The PDK used here is IHP SG13G2 with a modified .lib file: the timing, capacitance and power values were changed, while the .lef, .gds and wire RC files are unchanged. All results below are for the modified .lib, and differ from what the original PDK gives.

==> config.mk <==
export PLATFORM = ihp-sg13g2
export DESIGN_NAME = mesh_switch_allocator_flat
export DESIGN_NICKNAME = d
export VERILOG_FILES = /design/src/rtl/mesh_switch_allocator_pkg.sv /design/src/rtl/mesh_switch_allocator_if.sv /design/src/rtl/mesh_rr_arbiter.sv /design/src/rtl/mesh_switch_allocator.sv /design/src/flat_wrapper.sv
export SDC_FILE = /design/constraint.sdc
export NUM_CORES = 1
export LEC_CHECK = 0
export BUFFER_PORTS_ARGS = -buffer_cell sg13g2_buf_2
export CAP_MARGIN = 30
export CORE_ASPECT_RATIO = 1.75
export CORE_MARGIN = 18
export CORE_UTILIZATION = 40
export CTS_CLUSTER_DIAMETER = 40
export DETAILED_ROUTE_END_ITERATION = 8
export LIB_FILES = /design/modified/sg13g2_stdcell_typ_1p20V_25C.lib
export PLACE_DENSITY = 0.63
export RECOVER_POWER = 50
export SETUP_SLACK_MARGIN = 0.15
export SLEW_MARGIN = 20
export SYNTH_ARGS = -nofsm -noshare
export SYNTH_HDL_FRONTEND = slang
export SYNTH_SLANG_ARGS = --single-unit
==> constraint.sdc <==
create_clock -name clk -period 2 [get_ports clk]
set_input_delay 0.2 -clock clk [delete_from_list [all_inputs] [get_ports clk]]
set_output_delay 0.2 -clock clk [all_outputs]
set_load 0.02 [all_outputs]
==> src/rtl/mesh_switch_allocator_pkg.sv <==
// Shared constants and types for the mesh router switch allocator.
// Port order is c, n, e, s, w; index 0 (c) has top priority after reset.
package MESH_pkg;

  localparam int N_PORTS = 5;

  localparam int C = 0;
  localparam int N = 1;
  localparam int E = 2;
  localparam int S = 3;
  localparam int W = 4;

  typedef enum logic {
    IDLE   = 1'b0,
    LOCKED = 1'b1
  } alloc_state_e;

endpackage

==> src/rtl/mesh_switch_allocator_if.sv <==
// Request/grant bundle between the router input queues, the allocator and the crossbar.
// Row i of i_output_req belongs to input i; row o of o_output_grant belongs to output o.
interface mesh_switch_allocator_if #(
  parameter int N_PORTS = 5
);

  logic [0:N_PORTS-1][0:N_PORTS-1] i_output_req;
  logic [0:N_PORTS-1]              i_tail;
  logic [0:N_PORTS-1]              i_en;
  logic [0:N_PORTS-1][0:N_PORTS-1] o_output_grant;
  logic [0:N_PORTS-1]              o_input_grant;

  modport slave (
    input  i_output_req,
    input  i_tail,
    input  i_en,
    output o_output_grant,
    output o_input_grant
  );

  modport master (
    output i_output_req,
    output i_tail,
    output i_en,
    input  o_output_grant,
    input  o_input_grant
  );

endinterface

==> src/rtl/mesh_rr_arbiter.sv <==
// Round-robin arbiter for one output: picks the first requester at or after the pointer.
// The pointer moves to (upd_idx + 1) mod N_PORTS whenever upd is pulsed.
module mesh_rr_arbiter #(
  parameter  int N_PORTS = 5,
  localparam int PW      = (N_PORTS > 1) ? $clog2(N_PORTS) : 1
) (
  input  logic               clk,
  input  logic               reset,
  input  logic [0:N_PORTS-1] req,
  input  logic               en,
  input  logic               upd,
  input  logic [PW-1:0]      upd_idx,
  output logic [0:N_PORTS-1] gnt
);

  logic [PW-1:0] ptr_q;
  logic          found;
  int            j;

  always_ff @(posedge clk) begin
    if (reset) begin
      ptr_q <= '0;
    end else if (upd) begin
      ptr_q <= (upd_idx == PW'(N_PORTS - 1)) ? '0 : upd_idx + 1'b1;
    end
  end

  always_comb begin
    gnt   = '0;
    found = 1'b0;
    j     = 0;
    if (en) begin
      for (int k = 0; k < N_PORTS; k++) begin
        j = int'(ptr_q) + k;
        if (j >= N_PORTS) j = j - N_PORTS;
        if (!found && req[j]) begin
          gnt[j] = 1'b1;
          found  = 1'b1;
        end
      end
    end
  end

endmodule

==> src/rtl/mesh_switch_allocator.sv <==
// Separable switch allocator: one round-robin arbiter per output, grants in the request cycle.
// Define SWITCH_ALLOC_LOCK_EN to hold an output for a whole wormhole packet (head to tail).
//
// state  | meaning
// IDLE   | output free; round-robin arbitration among requesting inputs
// LOCKED | output owned by owner_q until its tail flit is transferred
module mesh_switch_allocator
#(
  parameter int N_PORTS = MESH_pkg::N_PORTS
) (
  input logic                   clk,
  input logic                   reset,
  mesh_switch_allocator_if.slave sw
);

  import MESH_pkg::*;

  localparam int PW = (N_PORTS > 1) ? $clog2(N_PORTS) : 1;

  logic [0:N_PORTS-1][0:N_PORTS-1] og;
  logic [0:N_PORTS-1]              ig;

`ifndef SWITCH_ALLOC_LOCK_EN
  // Per-flit arbitration never looks at packet boundaries.
  logic unused_tail;
  assign unused_tail = ^sw.i_tail;
`endif

  for (genvar o = 0; o < N_PORTS; o++) begin : g_out
    logic [0:N_PORTS-1] req_col;
    logic [0:N_PORTS-1] arb_gnt;
    logic [0:N_PORTS-1] gnt;
    logic               arb_en;
    logic               upd;
    logic               xfer;
    logic [PW-1:0]      win_idx;

    always_comb begin
      req_col = '0;
      for (int i = 0; i < N_PORTS; i++) req_col[i] = sw.i_output_req[i][o];
    end

    always_comb begin
      win_idx = '0;
      for (int i = 0; i < N_PORTS; i++) begin
        if (gnt[i]) win_idx = PW'(i);
      end
    end

    assign xfer = |gnt;

    mesh_rr_arbiter #(.N_PORTS(N_PORTS)) u_arb (
      .clk     (clk),
      .reset   (reset),
      .req     (req_col),
      .en      (arb_en),
      .upd     (upd),
      .upd_idx (win_idx),
      .gnt     (arb_gnt)
    );

`ifdef SWITCH_ALLOC_LOCK_EN
    alloc_state_e  state_q, state_d;
    logic [PW-1:0] owner_q, owner_d;
    logic          win_tail;

    assign win_tail = |(gnt & sw.i_tail);
    assign arb_en   = sw.i_en[o] && (state_q == IDLE);

    always_ff @(posedge clk) begin
      if (reset) begin
        state_q <= IDLE;
        owner_q <= '0;
      end else begin
        state_q <= state_d;
        owner_q <= owner_d;
      end
    end

    // A locked output ignores everyone but the owner; an owner bubble simply yields no grant.
    always_comb begin
      gnt = '0;
      if (state_q == IDLE) begin
        gnt = arb_gnt;
      end else if (sw.i_en[o] && req_col[owner_q]) begin
        gnt[owner_q] = 1'b1;
      end
    end

    always_comb begin
      state_d = state_q;
      owner_d = owner_q;
      upd     = 1'b0;
      if (xfer) begin
        if (win_tail) begin
          state_d = IDLE;
          upd     = 1'b1;
        end else if (state_q == IDLE) begin
          state_d = LOCKED;
          owner_d = win_idx;
        end
      end
    end
`else
    assign arb_en = sw.i_en[o];
    assign gnt    = arb_gnt;
    assign upd    = xfer;
`endif

    assign og[o] = reset ? '0 : gnt;
  end

  always_comb begin
    ig = '0;
    for (int o = 0; o < N_PORTS; o++) begin
      for (int i = 0; i < N_PORTS; i++) ig[i] = ig[i] | og[o][i];
    end
  end

  assign sw.o_output_grant = og;
  assign sw.o_input_grant  = ig;

endmodule

==> src/flat_wrapper.sv <==
// flat-port wrapper written by rule: the top's interface ports become plain ports
module mesh_switch_allocator_flat import MESH_pkg::*;
#(
  parameter int N_PORTS = MESH_pkg::N_PORTS
)
  (clk, reset, sw_i_output_req, sw_i_tail, sw_i_en, sw_o_output_grant, sw_o_input_grant);
  mesh_switch_allocator_if #(.N_PORTS(N_PORTS)) sw_i ();
  input logic clk;
  input logic reset;
  input wire logic [$bits(sw_i.i_output_req)-1:0] sw_i_output_req;
  input wire logic [$bits(sw_i.i_tail)-1:0] sw_i_tail;
  input wire logic [$bits(sw_i.i_en)-1:0] sw_i_en;
  output wire logic [$bits(sw_i.o_output_grant)-1:0] sw_o_output_grant;
  output wire logic [$bits(sw_i.o_input_grant)-1:0] sw_o_input_grant;
  assign sw_i.i_output_req = sw_i_output_req;
  assign sw_i.i_tail = sw_i_tail;
  assign sw_i.i_en = sw_i_en;
  assign sw_o_output_grant = sw_i.o_output_grant;
  assign sw_o_input_grant = sw_i.o_input_grant;
  mesh_switch_allocator #(.N_PORTS(N_PORTS)) u_core (.clk(clk), .reset(reset), .sw(sw_i));
endmodule
==> ihp-sg13g2_excerpts/config.mk <==
# From ihp-sg13g2/config.mk (excerpt)
# The design's config.mk overrides what is set with ?=.
export DONT_USE_CELLS += \
sg13g2_lgcp_1 \
sg13g2_sighold \
sg13g2_slgcp_1 \
sg13g2_dfrbp_2
export IO_PLACER_V ?= Metal2
export IO_PLACER_H ?= Metal3
export MIN_ROUTING_LAYER    ?= Metal2
export MAX_ROUTING_LAYER    ?= Metal5
==> ihp-sg13g2_excerpts/tech.lef <==
# From ihp-sg13g2/lef/sg13g2_tech.lef (excerpt)
LAYER Metal2
  TYPE ROUTING ;
  DIRECTION VERTICAL ;
  PITCH 0.48 ;
  WIDTH 0.20 ;
END Metal2
LAYER Metal3
  TYPE ROUTING ;
  DIRECTION HORIZONTAL ;
  PITCH 0.42 ;
  WIDTH 0.20 ;
END Metal3
LAYER Metal4
  TYPE ROUTING ;
  DIRECTION VERTICAL ;
  PITCH 0.48 ;
  WIDTH 0.20 ;
END Metal4
LAYER Metal5
  TYPE ROUTING ;
  DIRECTION HORIZONTAL ;
  PITCH 0.42 ;
  WIDTH 0.20 ;
END Metal5
# From ihp-sg13g2/lef/sg13g2_stdcell.lef (excerpt)
SITE CoreSite
  CLASS CORE ;
  SIZE 0.48 BY 3.78 ;
END CoreSite
==> ihp-sg13g2_excerpts/setRC.tcl <==
# From ihp-sg13g2/setRC.tcl (excerpt)
# Resistance in kohm and capacitance in pF, per um of wire. Final timing uses extracted values instead.
set_layer_rc -layer Metal2 -resistance 2.53519E-03 -capacitance 1.69121E-04
set_layer_rc -layer Metal3 -resistance 1.54329E-03 -capacitance 1.82832E-04
set_layer_rc -layer Metal4 -resistance 6.31424E-04 -capacitance 1.66454E-04
set_layer_rc -layer Metal5 -resistance 6.84051E-04 -capacitance 8.57431E-05
set_wire_rc -signal -resistance 2.07259E-03 -capacitance 1.73072E-04
set_wire_rc -clock -resistance 2.48603E-03 -capacitance 1.44812E-04
==> ihp-sg13g2_excerpts/modified/cells.lib <==
/* modified .lib: these are not the original PDK's values */
/* Excerpt of the modified library that the flow read. It holds, for a selection of cell families,
   the type with the most instances after synthesis of the first run. It also covers part of the
   worst setup path after layout of the first run. Some of that path's arcs have their delay table,
   with only the index points near the path's slews and loads. The other tables are samples, cut to
   their first index points. Other cells, attributes and tables are omitted. */
/* /design/modified/sg13g2_stdcell_typ_1p20V_25C.lib (modified) */
library (sg13g2_stdcell_typ_1p20V_25C) {
  delay_model : table_lookup;
  capacitive_load_unit (1,pf);
  leakage_power_unit : "1pW";
  time_unit : "1ns";
  voltage_unit : "1V";
  nom_voltage : 1.2;
  power_lut_template (POWER_7x7ds1) {
    variable_1 : input_transition_time;
    variable_2 : total_output_net_capacitance;
  }
  lu_table_template (TIMING_DELAY_7x7ds1) {
    variable_1 : input_net_transition;
    variable_2 : total_output_net_capacitance;
  }
  power_lut_template (passive_POWER_7x1ds1) {
    variable_1 : input_transition_time;
  }
  cell (sg13g2_a21oi_1) {
    area : 9.072;
    cell_leakage_power : 243.836;
    pin (Y) {
      direction : "output";
      function : "!((A1*A2)+B1)";
      internal_power () {
        related_pin : "B1";
        rise_power (POWER_7x7ds1) {
          index_1 ("0.0186, 0.0966, 0.174");
          index_2 ("0.001, 0.0234, 0.039");
          values ( \
            "0.00116853, 0.00140168, 0.00138017", \
            "0.00113756, 0.00127201, 0.00129703", \
            "0.0012178, 0.00123212, 0.00126312" \
          );
        }
      }
    }
    pin (A1) {
      direction : "input";
      capacitance : 0.00277281;
    }
    pin (A2) {
      direction : "input";
      capacitance : 0.00280553;
    }
    pin (B1) {
      direction : "input";
      capacitance : 0.00264803;
    }
  }
  cell (sg13g2_a21oi_2) {
    area : 14.5152;
    pin (Y) {
      direction : "output";
      function : "!((A1*A2)+B1)";
      timing () {
        related_pin : "A1";
        timing_sense : negative_unate;
        timing_type : combinational;
        cell_fall (TIMING_DELAY_7x7ds1) {
          index_1 ("0.0186, 0.0966");
          index_2 ("0.001, 0.0468, 0.078");
          values ( \
            "0.0360945, 0.133629, 0.197825", \
            "0.0637239, 0.17566, 0.240317" \
          );
        }
      }
    }
    pin (A1) {
      direction : "input";
      capacitance : 0.005348;
    }
    pin (A2) {
      direction : "input";
      capacitance : 0.00559386;
    }
    pin (B1) {
      direction : "input";
      capacitance : 0.0051889;
    }
  }
  cell (sg13g2_and2_1) {
    area : 9.072;
    cell_leakage_power : 158.251;
    pin (X) {
      direction : "output";
      function : "(A*B)";
      timing () {
        related_pin : "A";
        timing_sense : positive_unate;
        timing_type : combinational;
        cell_rise (TIMING_DELAY_7x7ds1) {
          index_1 ("0.0186, 0.0966");
          index_2 ("0.001, 0.0234, 0.039");
          values ( \
            "0.0656345, 0.133731, 0.176997", \
            "0.0975023, 0.166563, 0.209753" \
          );
        }
      }
    }
    pin (A) {
      direction : "input";
      capacitance : 0.00231373;
    }
    pin (B) {
      direction : "input";
      capacitance : 0.00230787;
    }
  }
  cell (sg13g2_buf_1) {
    area : 7.2576;
    cell_leakage_power : 135.69;
    pin (X) {
      direction : "output";
      function : "A";
    }
    pin (A) {
      direction : "input";
      capacitance : 0.00219549;
    }
  }
  cell (sg13g2_buf_2) {
    area : 9.072;
    pin (X) {
      direction : "output";
      function : "A";
      timing () {
        related_pin : "A";
        timing_sense : positive_unate;
        timing_type : combinational;
        cell_fall (TIMING_DELAY_7x7ds1) {
          index_1 ("0.0966, 0.174");
          index_2 ("0.001, 0.0468, 0.078");
          values ( \
            "0.101222, 0.166555, 0.203187", \
            "0.126029, 0.193343, 0.230134" \
          );
        }
      }
    }
    pin (A) {
      direction : "input";
      capacitance : 0.00254068;
    }
  }
  cell (sg13g2_dfrbpq_1) {
    area : 48.9888;
    cell_leakage_power : 1102.71;
    pin (Q) {
      direction : "output";
      function : "IQ";
    }
    pin (CLK) {
      direction : "input";
      capacitance : 0.00382216;
      internal_power () {
        rise_power (passive_POWER_7x1ds1) {
          index_1 ("0.0186, 0.0966");
          values ( \
            "0.00751182, 0.00724914" \
          );
        }
      }
    }
    pin (D) {
      direction : "input";
      capacitance : 0.00195908;
    }
    pin (RESET_B) {
      direction : "input";
      capacitance : 0.00701959;
    }
    ff (IQ,IQN) {
      clear : "RESET_B'";
      clocked_on : "CLK";
      next_state : "D";
    }
  }
  cell (sg13g2_dfrbpq_2) {
    area : 50.8032;
    pin (Q) {
      direction : "output";
      function : "IQ";
      timing () {
        related_pin : "CLK";
        timing_sense : non_unate;
        timing_type : rising_edge;
        cell_rise (TIMING_DELAY_7x7ds1) {
          index_1 ("0.0186, 0.0966");
          index_2 ("0.0468, 0.078");
          values ( \
            "0.248815, 0.294116", \
            "0.287856, 0.333123" \
          );
        }
      }
    }
    pin (CLK) {
      direction : "input";
      capacitance : 0.0038351;
    }
    pin (D) {
      direction : "input";
      capacitance : 0.00196413;
    }
    pin (RESET_B) {
      direction : "input";
      capacitance : 0.00708039;
    }
    ff (IQ,IQN) {
      clear : "RESET_B'";
      clocked_on : "CLK";
      next_state : "D";
    }
  }
  cell (sg13g2_inv_1) {
    area : 5.4432;
    cell_leakage_power : 143.647;
    pin (Y) {
      direction : "output";
      function : "!(A)";
      timing () {
        related_pin : "A";
        timing_sense : negative_unate;
        timing_type : combinational;
        cell_rise (TIMING_DELAY_7x7ds1) {
          index_1 ("0.0186, 0.0966");
          index_2 ("0.001, 0.0234");
          values ( \
            "0.0207703, 0.0857459", \
            "0.0402317, 0.128653" \
          );
        }
      }
    }
    pin (A) {
      direction : "input";
      capacitance : 0.00306817;
    }
  }
  cell (sg13g2_mux2_1) {
    area : 18.144;
    cell_leakage_power : 364.582;
    pin (X) {
      direction : "output";
      function : "(!S*A0)+(S*A1)";
      timing () {
        related_pin : "A0";
        timing_sense : positive_unate;
        timing_type : combinational;
        cell_fall (TIMING_DELAY_7x7ds1) {
          index_1 ("0.0186, 0.0966");
          index_2 ("0.001, 0.0234");
          values ( \
            "0.0845513, 0.149306", \
            "0.112041, 0.177744" \
          );
        }
      }
      internal_power () {
        related_pin : "S";
        rise_power (POWER_7x7ds1) {
          index_1 ("0.0186, 0.0966, 0.174");
          index_2 ("0.001, 0.0234");
          values ( \
            "0.00644451, 0.00671473", \
            "0.00637966, 0.00663618", \
            "0.0063575, 0.00656376" \
          );
        }
      }
    }
    pin (A0) {
      direction : "input";
      capacitance : 0.00333666;
    }
    pin (A1) {
      direction : "input";
      capacitance : 0.00346153;
    }
    pin (S) {
      direction : "input";
      capacitance : 0.00606037;
    }
  }
  cell (sg13g2_nand2_1) {
    area : 7.2576;
    cell_leakage_power : 99.9321;
    pin (Y) {
      direction : "output";
      function : "!(A*B)";
    }
    pin (A) {
      direction : "input";
      capacitance : 0.00279935;
    }
    pin (B) {
      direction : "input";
      capacitance : 0.00288878;
    }
  }
  cell (sg13g2_nand4_1) {
    area : 10.8864;
    pin (Y) {
      direction : "output";
      function : "!(A*B*C*D)";
      timing () {
        related_pin : "A";
        timing_sense : negative_unate;
        timing_type : combinational;
        cell_fall (TIMING_DELAY_7x7ds1) {
          index_1 ("0.174, 0.3294");
          index_2 ("0.001, 0.0234, 0.039");
          values ( \
            "0.0966178, 0.287608, 0.405159", \
            "0.121662, 0.344683, 0.468082" \
          );
        }
      }
    }
    pin (A) {
      direction : "input";
      capacitance : 0.0027849;
    }
    pin (B) {
      direction : "input";
      capacitance : 0.00292003;
    }
    pin (C) {
      direction : "input";
      capacitance : 0.0029382;
    }
    pin (D) {
      direction : "input";
      capacitance : 0.00290936;
    }
  }
  cell (sg13g2_nor2_1) {
    area : 7.2576;
    cell_leakage_power : 189.895;
    pin (Y) {
      direction : "output";
      function : "!(A+B)";
      timing () {
        related_pin : "A";
        timing_sense : negative_unate;
        timing_type : combinational;
        cell_fall (TIMING_DELAY_7x7ds1) {
          index_1 ("0.0966, 0.174, 0.3294");
          index_2 ("0.001, 0.0234");
          values ( \
            "0.0442356, 0.105992", \
            "0.0572011, 0.136435", \
            "0.0745541, 0.182363" \
          );
        }
      }
    }
    pin (A) {
      direction : "input";
      capacitance : 0.00319271;
    }
    pin (B) {
      direction : "input";
      capacitance : 0.00306501;
    }
  }
  cell (sg13g2_o21ai_1) {
    area : 9.072;
    cell_leakage_power : 283.674;
    pin (Y) {
      direction : "output";
      function : "!((A1+A2)*B1)";
      timing () {
        related_pin : "A1";
        timing_sense : negative_unate;
        timing_type : combinational;
        cell_rise (TIMING_DELAY_7x7ds1) {
          index_1 ("0.0186, 0.0966");
          index_2 ("0.001, 0.0234");
          values ( \
            "0.0601573, 0.201264", \
            "0.0858135, 0.230429" \
          );
        }
      }
    }
    pin (A1) {
      direction : "input";
      capacitance : 0.00377614;
    }
    pin (A2) {
      direction : "input";
      capacitance : 0.00374147;
    }
    pin (B1) {
      direction : "input";
      capacitance : 0.00359479;
    }
  }
  cell (sg13g2_or3_1) {
    area : 12.7008;
    cell_leakage_power : 207.269;
    pin (X) {
      direction : "output";
      function : "(A+B+C)";
      timing () {
        related_pin : "C";
        timing_sense : positive_unate;
        timing_type : combinational;
        cell_rise (TIMING_DELAY_7x7ds1) {
          index_1 ("0.0186, 0.0966, 0.174");
          index_2 ("0.001, 0.0234");
          values ( \
            "0.0727552, 0.158053", \
            "0.119515, 0.205972", \
            "0.148892, 0.236876" \
          );
        }
      }
    }
    pin (A) {
      direction : "input";
      capacitance : 0.00329467;
    }
    pin (B) {
      direction : "input";
      capacitance : 0.00321009;
    }
    pin (C) {
      direction : "input";
      capacitance : 0.00305191;
    }
  }
  cell (sg13g2_tiehi) {
    area : 7.2576;
    cell_leakage_power : 67.3567;
    pin (L_HI) {
      direction : "output";
      function : "1";
    }
  }
  cell (sg13g2_xnor2_1) {
    area : 14.5152;
    cell_leakage_power : 438.226;
    pin (Y) {
      direction : "output";
      function : "!(A^B)";
      timing () {
        related_pin : "A";
        timing_sense : non_unate;
        timing_type : combinational;
        cell_rise (TIMING_DELAY_7x7ds1) {
          index_1 ("0.0186, 0.0966");
          index_2 ("0.001, 0.0234");
          values ( \
            "0.0538521, 0.184551", \
            "0.0811184, 0.216397" \
          );
        }
      }
    }
    pin (A) {
      direction : "input";
      capacitance : 0.0069148;
    }
    pin (B) {
      direction : "input";
      capacitance : 0.00625862;
    }
  }
}
(results with the modified .lib)
Cells and area after synthesis of the first run, for the excerpt's cell types.
Instances and area: nor2_1 (number 79, area of all instances 573.4 µm²); a21oi_1 (number 73, area of all instances 662.3 µm²); o21ai_1 (number 72, area of all instances 653.2 µm²); nand2_1 (number 53, area of all instances 384.7 µm²); mux2_1 (number 50, area of all instances 907.2 µm²); buf_1 (number 36, area of all instances 261.3 µm²); inv_1 (number 35, area of all instances 190.5 µm²); buf_2 (number 33, area of all instances 299.4 µm²); and2_1 (number 25, area of all instances 226.8 µm²); or3_1 (number 17, area of all instances 215.9 µm²); dfrbpq_1 (number 15, area of all instances 734.8 µm²); nand4_1 (number 15, area of all instances 163.3 µm²); a21oi_2 (number 4, area of all instances 58.1 µm²); xnor2_1 (number 1, area of all instances 14.5 µm²); tiehi (number 1, area of all instances 7.3 µm²); types not in the excerpt (24) (number 339, area of all instances 3976.1 µm²); all cells (number 848, area of all instances 9328.5 µm²).

Cell delays on the worst setup path of the routed design of the first run. Extracted parasitics: loads include the wires, and delays are computed at the effective capacitance, not at the whole load.

Path kind: flip-flop to output port. Launch clock arrival: 0.1465 ns.

Arcs: dfrbpq_2 (timing arc CLK to Q, edge in and out rise to rise, wire delay to the input 0.0000 ns, slew at the input 0.0267 ns, fanout 7, load capacitance 0.0549 pF, cell delay 0.2636 ns, arrival at the output 0.4101 ns); mux2_1 (timing arc S to X, edge in and out rise to fall, wire delay to the input 0.0019 ns, slew at the input 0.1231 ns, fanout 2, load capacitance 0.0072 pF, cell delay 0.1719 ns, arrival at the output 0.5840 ns); mux2_1 (timing arc A0 to X, edge in and out fall to fall, wire delay to the input 0.0000 ns, slew at the input 0.0402 ns, fanout 2, load capacitance 0.0066 pF, cell delay 0.1084 ns, arrival at the output 0.6924 ns); a221oi_1 (timing arc A2 to Y, edge in and out fall to rise, wire delay to the input 0.0000 ns, slew at the input 0.0383 ns, fanout 1, load capacitance 0.0106 pF, cell delay 0.2117 ns, arrival at the output 0.9042 ns); buf_8 (timing arc A to X, edge in and out rise to rise, wire delay to the input 0.0001 ns, slew at the input 0.1932 ns, fanout 5, load capacitance 0.0316 pF, cell delay 0.1404 ns, arrival at the output 1.0446 ns); or3_1 (timing arc C to X, edge in and out rise to rise, wire delay to the input 0.0012 ns, slew at the input 0.0377 ns, fanout 2, load capacitance 0.0134 pF, cell delay 0.1315 ns, arrival at the output 1.1774 ns); a21oi_2 (timing arc A1 to Y, edge in and out rise to fall, wire delay to the input 0.0001 ns, slew at the input 0.0850 ns, fanout 1, load capacitance 0.0075 pF, cell delay 0.0751 ns, arrival at the output 1.2526 ns); a221oi_1 (timing arc C1 to Y, edge in and out fall to rise, wire delay to the input 0.0001 ns, slew at the input 0.0514 ns, fanout 2, load capacitance 0.0103 pF, cell delay 0.1430 ns, arrival at the output 1.3957 ns); nor2_1 (timing arc A to Y, edge in and out rise to fall, wire delay to the input 0.0002 ns, slew at the input 0.1903 ns, fanout 2, load capacitance 0.0138 pF, cell delay 0.1057 ns, arrival at the output 1.5015 ns); a221oi_1 (timing arc C1 to Y, edge in and out fall to rise, wire delay to the input 0.0002 ns, slew at the input 0.0731 ns, fanout 1, load capacitance 0.0127 pF, cell delay 0.1690 ns, arrival at the output 1.6708 ns); nand4_1 (timing arc A to Y, edge in and out rise to fall, wire delay to the input 0.0003 ns, slew at the input 0.2187 ns, fanout 1, load capacitance 0.0040 pF, cell delay 0.1306 ns, arrival at the output 1.8017 ns); buf_2 (timing arc A to X, edge in and out fall to fall, wire delay to the input 0.0000 ns, slew at the input 0.1045 ns, fanout 1, load capacitance 0.0229 pF, cell delay 0.1348 ns, arrival at the output 1.9366 ns).

Arrival time: 1.9369 ns. Data required time: 1.8000 ns. Path slack: -0.1369 ns.

(results with the modified .lib)
==> metrics.log, run 1 <==
INFO  metric antennaDiodeCount = 0
INFO  metric timing.slew.headroom = between 90% and 100%
INFO  metric top_register = u_core.g_out.u_arb.ptr_q
INFO  metric worst_ir_drop_vdd = 7.97 mV
INFO  metric power.share.sequential = around 8.7%
INFO  metric proportion_of_synthesized_area_in_mux_cells = between 10 and 15%
INFO  metric area.growth.synth_to_final = 35.1%
INFO  metric most-common-layout-cells = sg13g2_buf_1 (221), sg13g2_buf_2 (110), sg13g2_o21ai_1 (72), sg13g2_nor2_1 (66), sg13g2_a21oi_1 (53)
INFO  metric power_per_unit_of_standard_cell_area = around 450 nW/um2
INFO  metric synth_top_area_share = between 9 and 10%
INFO  metric core_area = roughly 23,000 um2
INFO  metric p_sw = 0.00304 W
INFO  metric detailed_router_s_first_iteration_violation_count = roughly 770
INFO  metric globalRouteTotalUtil = 9.71%
INFO  metric status = complete, but fails checks
INFO  metric largest_reg_flops = 15
INFO  metric clock.fmax = 468 MHz
INFO  metric syn-cell-area = ~9300 um2
INFO  metric critPathBufInv = 2
INFO  metric number_of_max_fanout_violations_in_the_final_report = 0
INFO  metric largest_family_of_logic_cells_by_synthesized_area = simple AND/OR/NAND/NOR gates
INFO  metric compound_cell_area_share_of_the_yosys_netlist = approximately a quarter
INFO  metric setup-violations-final = 12
INFO  metric biggestRegsByFlops = u_core.g_out.u_arb.ptr_q: 15 flops
INFO  metric clk-insertion-delay-late = about 0.15 ns
INFO  metric yosys-top-cells-area = sg13g2_mux2_1 (9.7%), sg13g2_dfrbpq_1 (7.9%), sg13g2_a21oi_1 (7.1%), sg13g2_o21ai_1 (7.0%), sg13g2_nor2_1 (6.1%)
INFO  metric dp_cells = slightly above 1,000
INFO  metric cellLeakagePower = 926 nW
INFO  metric comb_power_share = 86.4%
INFO  metric post_synthesis_simple_gate_area_fraction = between 30 and 40%
INFO  metric timing.final.max_slew_violations = 0
INFO  metric grt_start_max_net_pins = 9
INFO  metric first_global_vias = between 6,000 and 7,000
INFO  metric dr.pass1.iters = 5
INFO  metric placement.io_buffers = 61
INFO  metric netSwitchingFraction = 53.1%
INFO  metric finalWorstPathRequiredPeriod = approximately 2.1 ns
INFO  metric clock_tree_from_tritoncts = done
INFO  metric worst-endpoint-arrival = between 1.5 and 2 ns
INFO  metric end_kind = output port
INFO  metric total_of_flip_flops_plus_latches_after_synthesis = 15
INFO  metric final_min_period_over_clock_period = 107%
INFO  metric min_path_type = in2reg
INFO  metric register_area_share_after_synthesis = between 7 and 8%
INFO  metric instances_no_fill = roughly 1,100
INFO  metric floorplan.die.height = 238 um
INFO  metric routed_wire_length = approximately 28 mm
INFO  metric clkPwrFrac = 5.0%
INFO  metric synth-warning-count = 1
INFO  metric antenna_found_initial = 0
INFO  metric drv.max_cap_violation_count = 0
INFO  metric critical_setup_path_class = reg2out
INFO  metric cts-root-to-sink-buffers = 2
INFO  metric finalHoldViolCount = 0
INFO  metric clock_buffer_count_from_cts = 5
INFO  metric hold-path-cell-count = 2
INFO  metric grt_remaining_overflow = 0
INFO  metric via_per_inst = ~6.6
INFO  metric postLayoutSetupSlackWorst = -0.137 ns
INFO  metric critical_path_source_type = flip-flop
INFO  metric die-area = between 30,000 and 40,000 um2
INFO  metric post-route-util = between 50% and 60%
INFO  metric tapCellCount = 0
INFO  metric netlist-cell-type-count = 39
INFO  metric power.internal = 0.00269 W
INFO  metric worst_pin_slew = between 0.2 and 0.25 ns
INFO  metric grt_first_pass_wirelength = between 40 and 50 mm
INFO  metric violations = negative setup slack
INFO  metric timing.critical_path.mode_cell = sg13g2_a221oi_1
INFO  metric critical_path.max_stage_delay = 0.26 ns
INFO  metric skew_final = 0.00251 ns
INFO  metric crit_path_cell_trace = mux2_1 -> mux2_1 -> a221oi_1 -> buf_8 -> or3_1 -> a21oi_2 -> a221oi_1 -> nor2_1 -> a221oi_1 -> nand4_1 -> buf_2
INFO  metric routedWlPerCell = 24.3 um
INFO  metric post_route_cells_drive_above_1_share = about a quarter
INFO  metric xor_xnor_fraction_of_synth_area = less than 1%
INFO  metric largest_fanout_on_the_critical_path = 7
INFO  metric vias = roughly 7,600
INFO  metric place.gp.congestion = ~0.56
INFO  metric rr_worst_depth = 15
INFO  metric synth_top_area_cell = sg13g2_mux2_1
INFO  metric die_outline_width = 151 um
INFO  metric crit_path_top_delay_cell = sg13g2_dfrbpq_2
INFO  metric io-pin-count = 67
INFO  metric postRouteAntennaNets = 0
INFO  metric core.rowCount = 53
INFO  metric cts.sink_count = 15
INFO  metric grt_setup_unrepaired = true
INFO  metric avgSynthCellArea = 11.0 um2
INFO  metric synth_flop_cell = sg13g2_dfrbpq_1
INFO  metric worst_ep_required_time = between 1.5 and 2 ns
INFO  metric finish.net_count = 1,186
INFO  metric drcViolationCount = 0
INFO  metric cts.hold.buffers_added = 0
INFO  metric hpwl = roughly 21 mm
INFO  metric worstSetupPathDepth = 11
INFO  metric critical-path-top-delay-family = compound AO/OA/AOI/OAI gates
INFO  metric clock_tree.htree_level_count = 2
INFO  metric layout_commonest_cell = sg13g2_buf_1
INFO  metric worst_setup_hold_path_clk_slew = ~0.03 ns
INFO  metric number_of_instances_in_the_synthesized_netlist = approximately 850
INFO  metric clk_root_buffer_cell = sg13g2_buf_8
INFO  metric starting_density_of_the_core = 40.4%
routing by layer:
metal   track usage [%]  up-vias  wire, um
Metal3             11.5      558      9650
Metal1                -     3609         -
Metal5                0        -        30
Metal4             1.29       11      3910
Metal2             28.4     3401     14200
per-stage QoR:
| step | power [W] | worst slack, ns | area [um2] | TNS (ns) | hold slack [ns] |
|---|---|---|---|---|---|
| final | 0.00573 | -0.137 | 12600 | -0.693 | 0.236 |
| after global routing | 0.00618 | -0.255 | 12600 | -3.17 | 0.240 |
| after CTS | 0.00523 | -0.0789 | 11900 | -0.170 | 0.229 |
| after detailed placement | 0.00428 | -0.0663 | 10400 | -0.0939 | 0.393 |
| after global placement | 0.00426 | -0.0859 | 10400 | -0.0939 | 0.389 |
| after floorplan | 0.00326 | 0.184 | 9430 | 0 | 0.429 |
cell usage after synthesis (2+ instances only):
cell and n:
sg13g2_nor2_1 79, sg13g2_a21oi_1 73, sg13g2_o21ai_1 72, sg13g2_nand2_1 53
sg13g2_mux2_1 50, sg13g2_nand2b_1 39, sg13g2_nor2b_1 38, sg13g2_buf_1 36
sg13g2_inv_1 35, sg13g2_buf_2 33, sg13g2_nand3_1 33, sg13g2_nor3_1 33
sg13g2_a22oi_1 29, sg13g2_a21o_1 28, sg13g2_a221oi_1 28, sg13g2_and2_1 25
sg13g2_nand3b_1 20, sg13g2_or2_1 17, sg13g2_or3_1 17, sg13g2_buf_4 16
sg13g2_dfrbpq_1 15, sg13g2_nand4_1 15, sg13g2_buf_8 13, sg13g2_nor4_1 11
sg13g2_and3_1 8, sg13g2_and4_1 6, sg13g2_or4_1 5, sg13g2_a21oi_2 4
sg13g2_inv_2 4, sg13g2_mux4_1 3, sg13g2_mux2_2 2
path summary, 6_finish.rpt:
path                                       start                              to  slack (ns)
setup reg to reg  u_core.g_out[1].u_arb.ptr_q[0]  u_core.g_out[1].u_arb.ptr_q[2]       -0.02
setup / recovery  u_core.g_out[1].u_arb.ptr_q[0]             sw_o_input_grant[1]       -0.14
hold reg to reg   u_core.g_out[2].u_arb.ptr_q[2]  u_core.g_out[2].u_arb.ptr_q[2]        0.49
hold / removal                             reset  u_core.g_out[3].u_arb.ptr_q[1]        0.24
power groups by stage:
stage / logic [W] / registers [W] / clock network [W]
after detailed placement: 0.00380 / 0.000483 / 0
after CTS: 0.00445 / 0.000495 / 0.000288
after global placement: 0.00378 / 0.000481 / 0
final: 0.00495 / 0.000497 / 0.000284
after global routing: 0.00537 / 0.000510 / 0.000300
after floorplan: 0.00287 / 0.000389 / 0
cell families (layout without fill, tap and decap cells):
kind of cell	Yosys count	count (layout)
flip-flops	15	15
XOR/XNOR	2	2
multiplexers	55	55
AND/OR/NAND/NOR	403	403
AO/OA/AOI/OAI	235	235
buffers and inverters	137	423
other	1	15
worst register-to-register path: stages, from the launching register on:
cell	delay, ns
sg13g2_dfrbpq_2	0.26
sg13g2_mux2_1	0.17
sg13g2_mux2_1	0.11
sg13g2_a221oi_1	0.21
sg13g2_buf_8	0.14
sg13g2_buf_2	0.09
sg13g2_buf_2	0.09
sg13g2_o21ai_1	0.06
sg13g2_and4_1	0.10
sg13g2_o21ai_1	0.10
sg13g2_a21oi_2	0.10
sg13g2_buf_1	0.09
sg13g2_buf_1	0.07
sg13g2_buf_2	0.09
sg13g2_nand3b_1	0.12
sg13g2_o21ai_1	0.10
area by class of cell:
type | instances | area (um2)
Clock buffer | 6 | 132
Fill cell | 1410 | 10500
Multi-Input combinational cell | 695 | 7650
Inverter | 39 | 238
Tie cell | 15 | 109
Timing Repair Buffer | 378 | 3720
Sequential cell | 15 | 760
repair_timing:
item	in CTS	in global routing
setup buffers	83	50
endpoints found under the setup margin	41	42
pin swaps	85	69
resized for setup	142	66
cloned	0	0
Note: power is estimated with default switching activity, not from simulation.
==> inputs of run 2 (changes only) <==
Settings changed: BUFFER_PORTS_ARGS -buffer_cell sg13g2_buf_2 to -buffer_cell sg13g2_buf_4.
(results with the modified .lib)
==> metrics.log, run 2 (synthesized netlist as in run 1, its figures left out) <==
INFO  metric power_per_unit_of_standard_cell_area = 462 nW/um2 (was 454 nW/um2)
INFO  metric largest_reg_flops = 15 (unchanged)
INFO  metric grt_start_max_net_pins = 9 (unchanged)
INFO  metric globalRouteTotalUtil = 9.80% (was 9.71%)
INFO  metric fin_total_pwr = 0.00608 W (was 0.00573 W)
INFO  metric cts-root-to-sink-buffers = 2 (unchanged)
INFO  metric antenna_found_initial = 0 (unchanged)
INFO  metric layout_commonest_cell = sg13g2_buf_1 (unchanged)
INFO  metric worst_ep_required_time = 1.80 ns (about the same)
INFO  metric clock_tree_from_tritoncts = done (unchanged)
INFO  metric clk_root_buffer_cell = sg13g2_buf_8 (unchanged)
INFO  metric critical_path_source_type = flip-flop (unchanged)
INFO  metric finish.net_count = 1,214 (was 1,186)
INFO  metric end_kind = output port (unchanged)
INFO  metric first_global_vias = 6,545 (was 6,525)
INFO  metric antennaDiodeCount = 0 (unchanged)
INFO  metric area.growth.synth_to_final = 41.1% (was 35.1%)
INFO  metric worst_ir_drop_vdd = 10.9 mV (was 7.97 mV)
INFO  metric core_area = 23,100 um2 (unchanged)
INFO  metric setup_total_negative_slack = -1.72 ns (was -0.693 ns)
INFO  metric via_per_inst = 6.45 (was 6.60)
INFO  metric post_route_cells_drive_above_1_share = 23.0% (was 24.1%)
INFO  metric tapCellCount = 0 (unchanged)
INFO  metric dr.pass1.iters = 5 (unchanged)
INFO  metric core.rowCount = 53 (unchanged)
INFO  metric clk-insertion-delay-late = 0.15 ns (about the same)
INFO  metric clock_buffer_count_from_cts = 5 (unchanged)
INFO  metric finalWorstPathRequiredPeriod = 2.16 ns (was 2.14 ns)
INFO  metric grt_first_pass_wirelength = 42.3 mm (was 41.8 mm)
INFO  metric final_min_period_over_clock_period = 108% (was 107%)
INFO  metric min_path_type = in2reg (unchanged)
INFO  metric biggestRegsByFlops = u_core.g_out.u_arb.ptr_q: 15 flops (unchanged)
INFO  metric cts.sink_count = 15 (unchanged)
INFO  metric hpwl = 21.1 mm (about the same)
INFO  metric routedWlPerCell = 23.8 um (was 24.3 um)
INFO  metric worst_setup_hold_path_clk_slew = 0.03 ns (about the same)
INFO  metric drv.max_cap_violation_count = 0 (unchanged)
INFO  metric detailed_router_s_first_iteration_violation_count = 649 (was 768)
INFO  metric worst_pin_slew = 0.278 ns (was 0.243 ns)
INFO  metric clock_tree.htree_level_count = 2 (unchanged)
INFO  metric die-area = 36,000 um2 (unchanged)
INFO  metric timing.final.max_slew_violations = 0 (unchanged)
INFO  metric clock.fmax = 462 MHz (was 468 MHz)
INFO  metric place.gp.congestion = 0.529 (was 0.559)
INFO  metric postRouteAntennaNets = 0 (unchanged)
INFO  metric placement.io_buffers = 61 (unchanged)
INFO  metric floorplan.die.height = 238 um (unchanged)
INFO  metric starting_density_of_the_core = 40.4% (unchanged)
INFO  metric finalHoldViolCount = 0 (unchanged)
INFO  metric post-route-util = 57.0% (was 54.6%)
INFO  metric cellLeakagePower = 896 nW (was 926 nW)
INFO  metric top_register = u_core.g_out.u_arb.ptr_q (unchanged)
INFO  metric skew_final = 0.00270 ns (was 0.00251 ns)
INFO  metric violations = negative setup slack (unchanged)
INFO  metric worst-endpoint-arrival = 1.96 ns (was 1.94 ns)
INFO  metric die_outline_width = 151 um (unchanged)
INFO  metric setup-violations-final = 19 (was 12)
INFO  metric number_of_max_fanout_violations_in_the_final_report = 0 (unchanged)
INFO  metric postLayoutSetupSlackWorst = -0.165 ns (was -0.137 ns)
INFO  metric critical_setup_path_class = reg2out (unchanged)
INFO  metric largest_fanout_on_the_critical_path = 7 (unchanged)
INFO  metric status = complete, but fails checks (unchanged)
INFO  metric grt_setup_unrepaired = true (unchanged)
INFO  metric drcViolationCount = 0 (unchanged)
INFO  metric timing.slew.headroom = 88.9% (was 90.3%)
INFO  metric most-common-layout-cells = sg13g2_buf_1 (254), sg13g2_o21ai_1 (72), sg13g2_nor2_1 (65), sg13g2_buf_8 (58), sg13g2_buf_2 (56) (was sg13g2_buf_1 (221), sg13g2_buf_2 (110), sg13g2_o21ai_1 (72), sg13g2_nor2_1 (66), sg13g2_a21oi_1 (53))
INFO  metric io-pin-count = 67 (unchanged)
INFO  metric grt_remaining_overflow = 0 (unchanged)
INFO  metric routed_wire_length = 28.0 mm (was 27.8 mm)
INFO  metric vias = 7,590 (was 7,579)
==> run 2: changes by cell type in the layout (fill, tap and decap cells not counted), sizes merged <==
| cell | before | now |
|---|---|---|
| buf | 384 | 412 |
==> run 2: layer usage <==
layer / global-route usage [%] / wire length (um) / up-vias
Metal5: 0 / 25 / -
Metal4: 0.878 / 3530 / 8
Metal3: 11.9 / 9820 / 504
Metal2: 28.6 / 14700 / 3408
Metal1: - / - / 3670
==> run 2: worst max-delay path, stage by stage (launching register included) <==
cell	delay, ns
sg13g2_dfrbpq_2	0.25
sg13g2_mux2_1	0.17
sg13g2_buf_2	0.09
sg13g2_a221oi_1	0.27
sg13g2_nor3_2	0.09
sg13g2_a21o_1	0.18
sg13g2_buf_2	0.11
sg13g2_nor4_2	0.12
sg13g2_a22oi_1	0.11
sg13g2_a21oi_2	0.13
sg13g2_nor4_2	0.07
sg13g2_o21ai_1	0.10
sg13g2_buf_4	0.14
==> run 2: power by group <==
part	internal, W	switching [W]	total [W]
registers	0.000379	0.000109	0.000489
clock network	0.000172	0.000111	0.000283
logic	0.00237	0.00294	0.00531
total	0.00292	0.00316	0.00608
==> run 2: per-stage QoR <==
step	cells	hold slack [ns]	cell area, um2	worst slack, ns
final	1176	0.217	13200	-0.165
after global routing	1176	0.218	13200	-0.266
after CTS	1141	0.212	12500	-0.0763
after detailed placement	1022	0.367	10800	-0.0377
after global placement	1022	0.372	10800	-0.0282
after floorplan	862	0.429	9430	0.184
==> run 2: cell type report <==
cell class                      instances  area (um2)
Clock buffer                            6         132
Fill cell                            1404        9910
Inverter                               39         236
Multi-Input combinational cell        695        7670
Sequential cell                        15         760
Tie cell                               15         109
Timing Repair Buffer                  406        4260
==> run 2: timing repair <==
item,CTS,global route
pin swaps,91,74
setup endpoints to repair,37,45
setup buffers,113,35
hold buffers,0,0
gates resized for setup,139,69
==> run 2: final timing paths <==
check | slack [ns] | cells after the start | endpoint | start
hold reg to reg | 0.37 | 2 | u_core.g_out[1].u_arb.ptr_q[1] | u_core.g_out[1].u_arb.ptr_q[1]
setup reg to reg | -0.10 | 16 | u_core.g_out[1].u_arb.ptr_q[2] | u_core.g_out[1].u_arb.ptr_q[0]
hold / removal | 0.22 | 2 | u_core.g_out[4].u_arb.ptr_q[1] | reset
setup / recovery | -0.16 | 12 | sw_o_input_grant[3] | u_core.g_out[1].u_arb.ptr_q[0]
==> inputs of run 3 (changes only) <==
Settings changed: SKIP_CTS_REPAIR_TIMING set to 1.
(results with the modified .lib)
==> metrics.log, run 3 (synthesized netlist as in run 1, its figures left out) <==
INFO  metric clock_tree.htree_level_count = 2 (unchanged)
INFO  metric crit_path_cell_trace = buf_8 -> nand2b_1 -> mux4_1 -> o21ai_1 -> or2_1 -> nand3_1 -> a221oi_1 -> nor2_1 -> a221oi_1 -> nand4_1 -> buf_4 (was mux2_1 -> buf_2 -> a221oi_1 -> nor3_2 -> a21o_1 -> buf_2 -> nor4_2 -> a22oi_1 -> a21oi_2 -> nor4_2 -> o21ai_1 -> buf_4)
INFO  metric detailed_place.area = 10,800 um2 (unchanged)
INFO  metric critical_path.max_stage_delay = 0.26 ns (was 0.27 ns)
INFO  metric worst_hold_slack = 0.218 ns (was 0.217 ns)
INFO  metric clock.fmax = 472 MHz (was 462 MHz)
INFO  metric setup_total_negative_slack = -0.397 ns (was -1.72 ns)
INFO  metric worst_ep_required_time = 1.80 ns (about the same)
INFO  metric core.rowCount = 53 (unchanged)
INFO  metric final_instance_area = 12,600 um2 (was 13,200 um2)
INFO  metric grt_start_max_net_pins = 9 (unchanged)
INFO  metric power_per_unit_of_standard_cell_area = 451 nW/um2 (was 462 nW/um2)
INFO  metric fin_total_pwr = 0.00568 W (was 0.00608 W)
INFO  metric worst_setup_hold_path_clk_slew = 0.03 ns (about the same)
INFO  metric postRouteAntennaNets = 0 (unchanged)
INFO  metric hpwl = 21.1 mm (unchanged)
INFO  metric clock_buffer_count_from_cts = 5 (unchanged)
INFO  metric antennaDiodeCount = 0 (unchanged)
INFO  metric routedWlPerCell = 24.1 um (was 23.8 um)
INFO  metric place.gp.congestion = 0.529 (unchanged)
INFO  metric timing.final.max_slew_violations = 0 (unchanged)
INFO  metric clock_tree_from_tritoncts = done (unchanged)
INFO  metric fill_cells = 1,422 (was 1,404)
INFO  metric core_area = 23,100 um2 (unchanged)
INFO  metric cts-root-to-sink-buffers = 2 (unchanged)
INFO  metric status = complete, but fails checks (unchanged)
INFO  metric finish.net_count = 1,147 (was 1,214)
INFO  metric cts.sink_count = 15 (unchanged)
INFO  metric dr.pass1.iters = 4 (was 5)
INFO  metric critPathBufInv = 2 (was 3)
INFO  metric violations = negative setup slack (unchanged)
INFO  metric finalWorstPathRequiredPeriod = 2.12 ns (was 2.16 ns)
INFO  metric top_register = u_core.g_out.u_arb.ptr_q (unchanged)
INFO  metric first_global_vias = 6,065 (was 6,545)
INFO  metric worst_pin_slew = 0.279 ns (was 0.278 ns)
INFO  metric setup-violations-final = 8 (was 19)
INFO  metric largest_reg_flops = 15 (unchanged)
INFO  metric die-area = 36,000 um2 (unchanged)
INFO  metric critical_setup_path_class = reg2out (unchanged)
INFO  metric io-pin-count = 67 (unchanged)
INFO  metric antenna_found_initial = 0 (unchanged)
INFO  metric postLayoutSetupSlackWorst = -0.120 ns (was -0.165 ns)
INFO  metric drcViolationCount = 0 (unchanged)
INFO  metric skew_final = 0.00222 ns (was 0.00270 ns)
INFO  metric critical_path_source_type = flip-flop (unchanged)
INFO  metric clk-insertion-delay-late = 0.15 ns (about the same)
INFO  metric worst-endpoint-arrival = 1.92 ns (was 1.96 ns)
INFO  metric dp_cells = 1,022 (unchanged)
INFO  metric crit_path_top_delay_cell = sg13g2_dfrbpq_2 (was sg13g2_a221oi_1)
INFO  metric finalHoldViolCount = 0 (unchanged)
INFO  metric biggestRegsByFlops = u_core.g_out.u_arb.ptr_q: 15 flops (unchanged)
INFO  metric grt_first_pass_wirelength = 39.0 mm (was 42.3 mm)
INFO  metric timing.slew.headroom = 88.9% (about the same)
INFO  metric area.growth.synth_to_final = 35.1% (was 41.1%)
INFO  metric globalRouteTotalUtil = 9.08% (was 9.80%)
INFO  metric cellLeakagePower = 930 nW (was 896 nW)
INFO  metric clk_root_buffer_cell = sg13g2_buf_8 (unchanged)
INFO  metric routed_wire_length = 26.7 mm (was 28.0 mm)
INFO  metric placement.io_buffers = 61 (unchanged)
INFO  metric post_route_cells_drive_above_1_share = 22.9% (was 23.0%)
INFO  metric layout_commonest_cell = sg13g2_buf_1 (unchanged)
INFO  metric timing.critical_path.mode_cell = sg13g2_a221oi_1
INFO  metric grt_setup_unrepaired = true (unchanged)
INFO  metric vias = 7,211 (was 7,590)
INFO  metric worst_ir_drop_vdd = 7.95 mV (was 10.9 mV)
INFO  metric end_kind = output port (unchanged)
INFO  metric tapCellCount = 0 (unchanged)
INFO  metric grt_remaining_overflow = 0 (unchanged)
INFO  metric floorplan.die.height = 238 um (unchanged)
INFO  metric most-common-layout-cells = sg13g2_buf_1 (195), sg13g2_o21ai_1 (72), sg13g2_nor2_1 (70), sg13g2_buf_8 (53), sg13g2_a21oi_1 (52) (was sg13g2_buf_1 (254), sg13g2_o21ai_1 (72), sg13g2_nor2_1 (65), sg13g2_buf_8 (58), sg13g2_buf_2 (56))
INFO  metric critical-path-top-delay-family = simple AND/OR/NAND/NOR gates (was compound AO/OA/AOI/OAI gates)
INFO  metric die_outline_width = 151 um (unchanged)
INFO  metric number_of_max_fanout_violations_in_the_final_report = 0 (unchanged)
INFO  metric largest_fanout_on_the_critical_path = 8 (was 7)
INFO  metric instances_no_fill = 1,109 (was 1,176)
INFO  metric detailed_router_s_first_iteration_violation_count = 532 (was 649)
INFO  metric final_min_period_over_clock_period = 106% (was 108%)
INFO  metric drv.max_cap_violation_count = 0 (unchanged)
INFO  metric min_path_type = in2reg (unchanged)
INFO  metric via_per_inst = 6.50 (was 6.45)
INFO  metric starting_density_of_the_core = 40.4% (unchanged)
## run 3: cell types whose count changed in the layout (fill, tap and decap cells not counted), sizes merged
cell and delta:
buf -67
## run 3: worst paths after layout
| path | from | end | slack, ns | cells after the start |
|---|---|---|---|---|
| setup reg to reg | u_core.g_out[4].u_arb.ptr_q[0] | u_core.g_out[4].u_arb.ptr_q[2] | 0.11 | 13 |
| hold / removal | reset | u_core.g_out[4].u_arb.ptr_q[1] | 0.22 | 2 |
| hold reg to reg | u_core.g_out[1].u_arb.ptr_q[1] | u_core.g_out[1].u_arb.ptr_q[1] | 0.40 | 2 |
| setup / recovery | u_core.g_out[1].u_arb.ptr_q[0] | sw_o_input_grant[1] | -0.12 | 11 |
## run 3: report_power, final
group          switching, W  internal, W
combinational       0.00275      0.00216
clock              0.000109     0.000172
sequential         0.000114     0.000379
total               0.00297      0.00271
## run 3: final cells by class
class                      instances  area (um2)  share of cell area, %
multi-input combinational        695        7610                   60.4
clock buffer                       6         132                   1.05
tie                               15         109                  0.864
sequential                        15         758                   6.02
timing repair buffer             339        3760                   29.8
inverter                          39         236                   1.87
## run 3: metal layers
metal   routed length [um]  track usage [%]
Metal2               14500             26.0
Metal3                9650             11.7
Metal4                2530            0.514
Metal5                  29                0
## run 3: per-stage QoR
step	worst slack, ns	utilization (%)
final	-0.120	54.6
after global routing	-0.233	54.6
after CTS	-0.215	47.4
after detailed placement	-0.0377	46.8
after global placement	-0.0282	46.8
after floorplan	0.184	-
